File: config.mk
export PLATFORM = asap7
export DESIGN_NAME = id_stage_pipe
export DESIGN_NICKNAME = d
export VERILOG_FILES = /design/src/rtl/id_stage_pipe.sv
export SDC_FILE = /design/constraint.sdc
export NUM_CORES = 1
export LEC_CHECK = 0
export BUFFER_PORTS_ARGS = -buffer_cell BUFx2_ASAP7_75t_R
export CAP_MARGIN = 20
export CORE_MARGIN = 1
export CORE_UTILIZATION = 45
export CORNER = TC
export CTS_CLUSTER_DIAMETER = 50
export CTS_CLUSTER_SIZE = 16
export DETAILED_ROUTE_END_ITERATION = 10
export GPL_TIMING_DRIVEN = 0
export PLACE_DENSITY = 0.7
export SLEW_MARGIN = 20
export SYNTH_ARGS = -nofsm -noshare
export SYNTH_HDL_FRONTEND = slang
export SYNTH_SLANG_ARGS = --single-unit
File: constraint.sdc
# times in ps, capacitances in fF
create_clock -name clk -period 1030 [get_ports clk]
set_input_delay 51.5 -clock clk [delete_from_list [all_inputs] [get_ports clk]]
set_output_delay 51.5 -clock clk [all_outputs]
set_load 5 [all_outputs]
File: src/rtl/id_stage_pipe.sv
// id_stage_pipe: instruction decode stage with register file, load-use hazard
// detection and an ID/EX pipeline register.
// Optional feature: define ID_BYPASS_EN for write-through bypass from write-back
// onto the read ports; otherwise reads return pre-write register contents.
module id_stage_pipe #(
  parameter int unsigned DATA_W   = 16,
  parameter int unsigned NUM_REGS = 16,
  localparam int unsigned ADDR_W  = $clog2(NUM_REGS)
) (
  input  logic              clk,
  input  logic              rst,
  input  logic              if_valid,
  input  logic [15:0]       if_instr,
  input  logic              flush,
  input  logic              wb_we,
  input  logic [ADDR_W-1:0] wb_addr,
  input  logic [DATA_W-1:0] wb_data,
  output logic              id_stall,
  output logic              ex_valid,
  output logic [DATA_W-1:0] ex_p0,
  output logic [DATA_W-1:0] ex_p1,
  output logic [7:0]        ex_imm8,
  output logic [3:0]        ex_shamt,
  output logic [2:0]        ex_func,
  output logic              ex_src1sel,
  output logic              ex_mem_rd,
  output logic              ex_mem_wr,
  output logic              ex_we,
  output logic [ADDR_W-1:0] ex_dst_addr,
  output logic              ex_hlt
);

  localparam logic [3:0] OpLw  = 4'b1000;
  localparam logic [3:0] OpSw  = 4'b1001;
  localparam logic [3:0] OpLlb = 4'b1010;
  localparam logic [3:0] OpHlt = 4'b1111;

  typedef struct packed {
    logic              valid;
    logic [DATA_W-1:0] p0;
    logic [DATA_W-1:0] p1;
    logic [7:0]        imm8;
    logic [3:0]        shamt;
    logic [2:0]        func;
    logic              src1sel;
    logic              mem_rd;
    logic              mem_wr;
    logic              we;
    logic [ADDR_W-1:0] dst;
    logic              hlt;
  } idex_t;

  logic [DATA_W-1:0] rf_q [NUM_REGS];
  idex_t             idex_q, idex_d;

  logic [3:0]        op;
  logic [ADDR_W-1:0] rd_a, rs_a, rt_a, p0_addr, p1_addr;
  logic              reads_p0, reads_p1;
  logic [2:0]        dec_func;
  logic              dec_src1sel, dec_mem_rd, dec_mem_wr, dec_we, dec_hlt;
  logic [DATA_W-1:0] rd0_data, rd1_data;
  logic              hazard, load_bubble;

  assign op      = if_instr[15:12];
  assign rd_a    = if_instr[8 +: ADDR_W];
  assign rs_a    = if_instr[4 +: ADDR_W];
  assign rt_a    = if_instr[0 +: ADDR_W];
  assign p0_addr = rs_a;
  // Stores read the data register through the second port.
  assign p1_addr = (op == OpSw) ? rd_a : rt_a;

  // Instruction decode: which sources are read and which controls are raised
  always_comb begin
    reads_p0    = 1'b0;
    reads_p1    = 1'b0;
    dec_func    = 3'b000;
    dec_src1sel = 1'b0;
    dec_mem_rd  = 1'b0;
    dec_mem_wr  = 1'b0;
    dec_we      = 1'b0;
    dec_hlt     = 1'b0;
    if (!op[3]) begin
      reads_p0 = 1'b1;
      // Shifts (101..111) take their amount from the rt field, not a register.
      reads_p1 = !(op[2] && (op[1] || op[0]));
      dec_func = op[2:0];
      dec_we   = 1'b1;
    end else begin
      unique case (op)
        OpLw: begin
          reads_p0    = 1'b1;
          dec_src1sel = 1'b1;
          dec_mem_rd  = 1'b1;
          dec_we      = 1'b1;
        end
        OpSw: begin
          reads_p0    = 1'b1;
          reads_p1    = 1'b1;
          dec_src1sel = 1'b1;
          dec_mem_wr  = 1'b1;
        end
        OpLlb: begin
          dec_src1sel = 1'b1;
          dec_we      = 1'b1;
        end
        OpHlt:   dec_hlt = 1'b1;
        default: ;
      endcase
    end
  end

  // Register-file read ports; register 0 is hardwired to zero
  always_comb begin
    rd0_data = (p0_addr == '0) ? '0 : rf_q[p0_addr];
    rd1_data = (p1_addr == '0) ? '0 : rf_q[p1_addr];
`ifdef ID_BYPASS_EN
    if (wb_we && (wb_addr != '0) && (wb_addr == p0_addr)) rd0_data = wb_data;
    if (wb_we && (wb_addr != '0) && (wb_addr == p1_addr)) rd1_data = wb_data;
`endif
  end

  // Load-use hazard and stall generation
  always_comb begin
    hazard = idex_q.valid && idex_q.mem_rd && (idex_q.dst != '0) &&
             ((reads_p0 && (p0_addr == idex_q.dst)) ||
              (reads_p1 && (p1_addr == idex_q.dst)));
    // A flush squashes the stalled instruction, so fetch may move on.
    id_stall    = idex_q.hlt || (if_valid && hazard && !flush);
    load_bubble = !if_valid || flush || hazard;
  end

  // ID/EX next state: freeze on halt, bubble on hazard/flush/invalid
  always_comb begin
    idex_d = '0;
    if (idex_q.hlt) begin
      idex_d = idex_q;
    end else if (!load_bubble && dec_hlt) begin
      idex_d.hlt = 1'b1;
    end else if (!load_bubble) begin
      idex_d.valid   = 1'b1;
      idex_d.p0      = rd0_data;
      idex_d.p1      = rd1_data;
      idex_d.imm8    = if_instr[7:0];
      idex_d.shamt   = if_instr[3:0];
      idex_d.func    = dec_func;
      idex_d.src1sel = dec_src1sel;
      idex_d.mem_rd  = dec_mem_rd;
      idex_d.mem_wr  = dec_mem_wr;
      idex_d.we      = dec_we;
      idex_d.dst     = rd_a;
    end
  end

  // ID/EX pipeline register
  always_ff @(posedge clk or posedge rst) begin
    if (rst) idex_q <= '0;
    else     idex_q <= idex_d;
  end

  // Register file write from write-back; continues during halt
  always_ff @(posedge clk or posedge rst) begin
    if (rst) begin
      for (int i = 0; i < NUM_REGS; i++) rf_q[i] <= '0;
    end else if (wb_we && (wb_addr != '0)) begin
      rf_q[wb_addr] <= wb_data;
    end
  end

  assign ex_valid    = idex_q.valid;
  assign ex_p0       = idex_q.p0;
  assign ex_p1       = idex_q.p1;
  assign ex_imm8     = idex_q.imm8;
  assign ex_shamt    = idex_q.shamt;
  assign ex_func     = idex_q.func;
  assign ex_src1sel  = idex_q.src1sel;
  assign ex_mem_rd   = idex_q.mem_rd;
  assign ex_mem_wr   = idex_q.mem_wr;
  assign ex_we       = idex_q.we;
  assign ex_dst_addr = idex_q.dst;
  assign ex_hlt      = idex_q.hlt;

endmodule
==> results.ini, run 1 <==
[grt]
overflow=0
grt_pass1_wl_mm=12.7
groute.usage.overall_pct=15.3
grt_pass1_vias=19100
grt_start_max_net_pins=50

[die]
initial_core_util_pct=45.5
coreArea_um2=583
ios=99
row_count=89
die_w_um=26.3
die_h_um=26.3
die_area_um2=690

[clock_tree]
cts_post_setup_buffers_inserted=0
cts_max_path_buffers=3
clock_sinks=293
numCtsBuffers=22
clkTransAtPathRegs_ps=14
clockRootBuffer=BUFx8
clkLatencyLatePin_ps=95
cts_resized=0
cts_tree=built
cts_htree_levels=1

[layout]
final_cell_mix=356 x NAND2x1, 309 x BUFx2, 307 x OA21x2, 293 x DFFASRHQNx1, 293 x TIEHIx1
drive_above_1_share_pct=36.3
areaGrowthSynthToFinish_pct=13.9
fin_area_um2=302
final_net_count=2452
layout_commonest_cell=NAND2x1
diodes=0

[route]
routed_via_density=8.83
post_drt_wl_per_cell_um=3.56
drt_first_pass_iters=4
first_iter_violations=720
drt_wl_total_mm=9.21
antenna_left=0
post-route-drc-count=0
vias=22900

[power]
vdd_drop_max_mv=1.46
p_leak_nw=208
p_int_uw=730
clockPowerShare_pct=23.6
p_sw_uw=388
comb_power_share_pct=35.0
seqPwrFrac_pct=41.4
p_per_area_nw_per_um2=3700
finalPower_mw=1.12
sw_frac_of_total_pct=34.7

[sta]
finalClockSkew_ps=8.64
layout_min_cycle_time_ps=448
setup_tns_ps=0
worst_slack_ps=582
worst_pin_slew_ps=112
period_share_pct=43.5
slew_viol_final=0
rsz0062_at_grt=false
whs_ps=2.59
timing.slew.headroom_pct=64.8
final-hold-violation-count=0
clock.fmax_ghz=2.23
finalSetupViolations=0

[synthesis]
yosys_register_bits=293
yosys_warnings=1
synth_ff_type=DFFASRHQNx1
syn_area_um2=265
ys_seq_area_share_pct=41.9
syn_area_per_cell_um2=0.135
synth.distinct_cells=29
asyncSetResetFlopFracSynth_pct=100
netlist_instances=1968

[place]
place_congestion=0.717
dp_slack_ps=582
dp_hpwl_mm=6.89
portBuffers=93
place_area_um2=293

[worst_hold_path]
hp-class=in -> reg

[run]
timing.max_cap.violations=0

[status]
outcome=finished clean

[critical_path]
worstPathRequired_ps=979
worstPathMaxFanout=10
start_kind=input pin
crit_type=in -> out
worst_setup_path_end_kind=primary output
cp.arrival_ps=397

==> layout make-up <==
cell class                 count  area [µm²]
tap                          178        5.19
timing repair buffer         127        11.6
clock inverter                 1       0.321
multi-input combinational   1264         130
tie                          293        12.8
fill                        3008         281
inverter                     216        9.51
buffer                       194        14.2
clock buffer                  23        6.94
sequential                   293         111
==> worst max-delay path: stages <==
cell      delay (ps)
BUFx2             26
INVx2             21
OR5x1             78
OAI21x1           38
BUFx3             45
AOI221x1          28
AO31x2            30
AND4x1            20
OR2x2             22
BUFx2             27
==> cells in the mapped netlist, types with 4 or more instances <==
cell,number,area share (%)
AO32x1,77,3.4
OA211x2,179,7.9
OA21x2,307,12
DFFASRHQNx1,293,42
AOI22x1,10,0.55
AOI21x1,7,0.31
AOI221x1,18,1.4
NAND2x1,356,12
AO21x1,115,3.8
NOR2x1,9,0.30
BUFx3,5,0.16
AO221x1,35,1.9
AND3x1,13,0.43
OR3x1,67,2.2
BUFx2,189,5.2
AO211x2,11,0.97
OAI21x1,15,0.66
AND2x2,17,0.56
INVx1,215,3.5
OR2x2,8,0.26
OR5x1,4,0.18
==> sequential cells by signal, indices dropped and copies added, names as in the netlist <==
| name | count |
|---|---|
| ex_we | 1 |
| ex_mem_wr | 1 |
| ex_dst_addr | 4 |
| ex_p0 | 16 |
| rf_q | 240 |
| ex_hlt | 1 |
| ex_src1sel | 1 |
| ex_imm8 | 8 |
| ex_p1 | 16 |
| ex_func | 3 |
| ex_valid | 1 |
| ex_mem_rd | 1 |
==> cells by family after synthesis <==
| kind of cell | Yosys count | synth area share [%] |
|---|---|---|
| AOI/OAI and AO/OA | 779 | 33.0 |
| and+or+nand+nor | 482 | 16.0 |
| buffers and inverters | 410 | 8.93 |
| DFF | 293 | 41.9 |
| xor gates and xnor gates | 3 | 0.181 |
| other | 1 | 0.0165 |
==> metrics by stage <==
step                      util (%)  cells
after floorplan                  -   2260
after CTS                     51.8   2589
after detailed placement      50.3   2538
final                         51.8   2589
after global placement        49.8   2531
after global routing          51.8   2589
==> layer usage <==
metal	track usage (%)	up-vias	routed length [µm]
M6	0	0	14
M5	4.58	22	440
M3	31.2	2562	4450
M4	6.65	325	1660
M7	0	-	0
M2	32.5	12500	2640
M1	-	7439	-
==> final timing paths <==
kind / from / to / slack [ps] / cells past startpoint
max: if_instr[15] / id_stall / 582 / 10
min: wb_data[15] / rf_q[223] / 3 / 2
max reg2reg: ex_dst_addr[3] / ex_imm8[4] / 695 / 8
min reg2reg: ex_valid / ex_valid / 57 / 1
max in group asynchronous: rst / rf_q[87] / 786 / 9
min in group asynchronous: rst / rf_q[58] / 20 / 5
==> power by group through the flow <==
stage | Combinational, mW | Clock [mW] | Sequential (mW)
global route | 0.400 | 0.274 | 0.465
global placement | 0.372 | 0 | 0.473
finish | 0.391 | 0.264 | 0.463
detailed placement | 0.380 | 0 | 0.466
CTS | 0.383 | 0.264 | 0.461
floorplan | 0.312 | 0 | 0.454
==> repair_timing <==
item,in CTS,in global routing
hold buffers,27,0
endpoints found under the hold margin,104,0
setup endpoints to repair,0,0
Power figures use the tool's default switching activity.
==> inputs of run 2 (changes only) <==
==> constraint.sdc (replaced) <==
# times in ps, capacitances in fF
create_clock -name clk -period 460 [get_ports clk]
set_input_delay 23 -clock clk [delete_from_list [all_inputs] [get_ports clk]]
set_output_delay 23 -clock clk [all_outputs]
set_load 5 [all_outputs]
==> run 2 against run 1 <==
Routed wire length rose by 1.7%; via count rose by 1.5%; first-iteration DRC count grew 2.9%; utilization increased by 0.44 points; final cell count grew 1.9%; sequential share of layout area down 0.31 points; critical endpoint unchanged; flip-flop and latch count stayed put; non-clock buffer count rose by 50; global-route usage increased by 0.40 points; combinational power increased by 130%; critical path depth rose by 2; die area is the same; largest power group unchanged.
==> results.ini, run 2 (same netlist as run 1, synthesis figures left out) <==
[status]
outcome=finished clean

[route]
drt_wl_total_mm=9.36  ; +1.7%
drt_first_pass_iters=5  ; +1
vias=23200  ; +1.5%
first_iter_violations=741  ; +2.9%
post-route-drc-count=0  ; unchanged
routed_via_density=8.79  ; -0.45%
antenna_left=0  ; unchanged
post_drt_wl_per_cell_um=3.55  ; -0.25%

[sta]
timing.slew.headroom_pct=34.2  ; -31 points
worst_pin_slew_ps=210  ; +97.9 ps
final-hold-violation-count=0  ; unchanged
period_share_pct=91.8
finalClockSkew_ps=11.8  ; +3.20 ps
worst_slack_ps=37.7  ; -544 ps
slew_viol_final=0  ; unchanged
finalSetupViolations=0  ; unchanged
clock.fmax_ghz=2.37
layout_min_cycle_time_ps=422
rsz0062_at_grt=false
whs_ps=3.18  ; +0.589 ps

[grt]
grt_start_max_net_pins=81  ; +62%
grt_pass1_vias=19700  ; +3.2%
overflow=0  ; unchanged
groute.usage.overall_pct=15.7  ; +0.40 points
grt_pass1_wl_mm=13.0  ; +2.9%

[critical_path]
crit_start=if_instr[15]
start_kind=input pin
worstPathMaxFanout=10  ; unchanged
worstRegToRegCells=9  ; +1
regToRegSetupSlack_ps=104  ; -591 ps
critPathTopFamily=buffers and inverters
cp_cell_sequence=BUFx2 -> BUFx2 -> BUFx2 -> INVx2 -> OR5x1 -> OAI21x1 -> BUFx3 -> AOI221x1 -> AO31x2 -> AND4x1 -> OR2x2 -> BUFx2
worstPathRequired_ps=437  ; -542 ps
crit_type=in -> out
r2r_end=ex_dst_addr[1]
cp_slowest_cell=OR5x1
cp.arrival_ps=399  ; +3 ps
critPathMostFrequentCell=BUFx2
rr_startpoint=ex_dst_addr[3]
worst_setup_path_end_kind=primary output
crit_buf_inv=6  ; +2
cpPeakStageDelay_ps=77  ; -2 ps

[power]
vdd_drop_max_mv=3.06  ; +110%
p_sw_uw=875  ; +130%
finalPower_mw=2.51  ; +120%
p_per_area_nw_per_um2=8250  ; +120%
p_int_mw=1.64  ; +120%
clockPowerShare_pct=23.7  ; about the same
seqPwrFrac_pct=41.3  ; about the same
comb_power_share_pct=35.1  ; about the same
p_leak_nw=210  ; +0.97%
sw_frac_of_total_pct=34.8  ; +0.13 points

[die]
coreArea_um2=583  ; unchanged
initial_core_util_pct=45.5  ; unchanged
die_area_um2=690  ; unchanged
row_count=89  ; unchanged
die_w_um=26.3  ; unchanged
ios=99  ; unchanged
die_h_um=26.3  ; unchanged

[clock_tree]
cts_htree_levels=1  ; unchanged
cts_tree=built
cts_hold_buf=77  ; +190%
cts_post_setup_buffers_inserted=0  ; unchanged
clockRootBuffer=BUFx8
cts_max_path_buffers=3  ; unchanged
clkLatencyLatePin_ps=96  ; about the same
clock_sinks=293  ; unchanged
numCtsBuffers=22  ; unchanged
clkTransAtPathRegs_ps=14  ; about the same

[layout]
drive_above_1_share_pct=37.5  ; +1.3 points
finalNonFillerCells=2639  ; +1.9%
post-route-util_pct=52.3  ; +0.44 points
num-fill-cells=3020  ; +0.40%
areaGrowthSynthToFinish_pct=14.9
largest-register=rf_q
final_cell_mix=362 x BUFx2, 356 x NAND2x1, 307 x OA21x2, 293 x DFFASRHQNx1, 293 x TIEHIx1
final_net_count=2502  ; +2.0%
largest_reg_flops=240  ; unchanged
layout_commonest_cell=BUFx2
diodes=0  ; unchanged

[place]
dp_hpwl_mm=6.84  ; -0.80%
portBuffers=93  ; unchanged
dp_slack_ps=40.7  ; -541 ps
place_congestion=0.712  ; -0.66%
dpl.cell_count=2534  ; -0.16%

[worst_hold_path]
min_from=if_instr[7]
hold_path_depth=3  ; +1
hp-class=in -> reg
hold_path_end=ex_p0[11]

[run]
timing.max_cap.violations=0  ; unchanged

run 2: worst min-delay path, cell delays in order:
cell and delay (ps):
BUFx2 27, AO32x1 31, AO32x1 26
run 2: cell type report:
type / instances / area (µm²) / area share, %
buffer: 194 / 14.2 / 4.67
clock buffer: 23 / 6.94 / 2.28
clock inverter: 1 / 0.321 / 0.105
inverter: 216 / 9.56 / 3.14
multi-input combinational: 1264 / 130 / 42.8
sequential: 293 / 111 / 36.5
tap: 178 / 5.19 / 1.70
tie: 293 / 12.8 / 4.21
timing repair buffer: 177 / 14.1 / 4.63
run 2: metrics by stage:
stage	instance area, µm²	TNS [ps]
6_report	305	0
5_1_grt	305	0
3_3_place_gp	290	-25921
2_1_floorplan	278	0
3_5_place_dp	291	0
4_1_cts	304	0
run 2: worst max path at each step:
stage / depth (start not counted) / slack (ps) / to
final: 12 / 38 / id_stall
after global routing: 12 / 37 / id_stall
after CTS: 12 / 49 / id_stall
after detailed placement: 10 / 41 / ex_dst_addr[3]
after global placement: 2 / -117 / rf_q[184]
after floorplan: 1 / 40 / ex_dst_addr[0]
run 2: power groups by stage:
stage / logic (mW) / clock network [mW] / registers [mW]
4_1_cts: 0.864 / 0.591 / 1.03
3_5_place_dp: 0.846 / 0 / 1.04
5_1_grt: 0.906 / 0.613 / 1.04
3_3_place_gp: 0.832 / 0 / 1.05
6_report: 0.882 / 0.595 / 1.04
2_1_floorplan: 0.698 / 0 / 1.01
run 2: layer usage:
layer / routed length [µm] / vias to the layer above / track usage (%)
M7: 0 / - / 0
M6: 7 / 2 / 0
M5: 514 / 16 / 5.52
M4: 1720 / 371 / 6.27
M3: 4440 / 2720 / 31.3
M2: 2670 / 12600 / 34.0
M1: - / 7539 / -
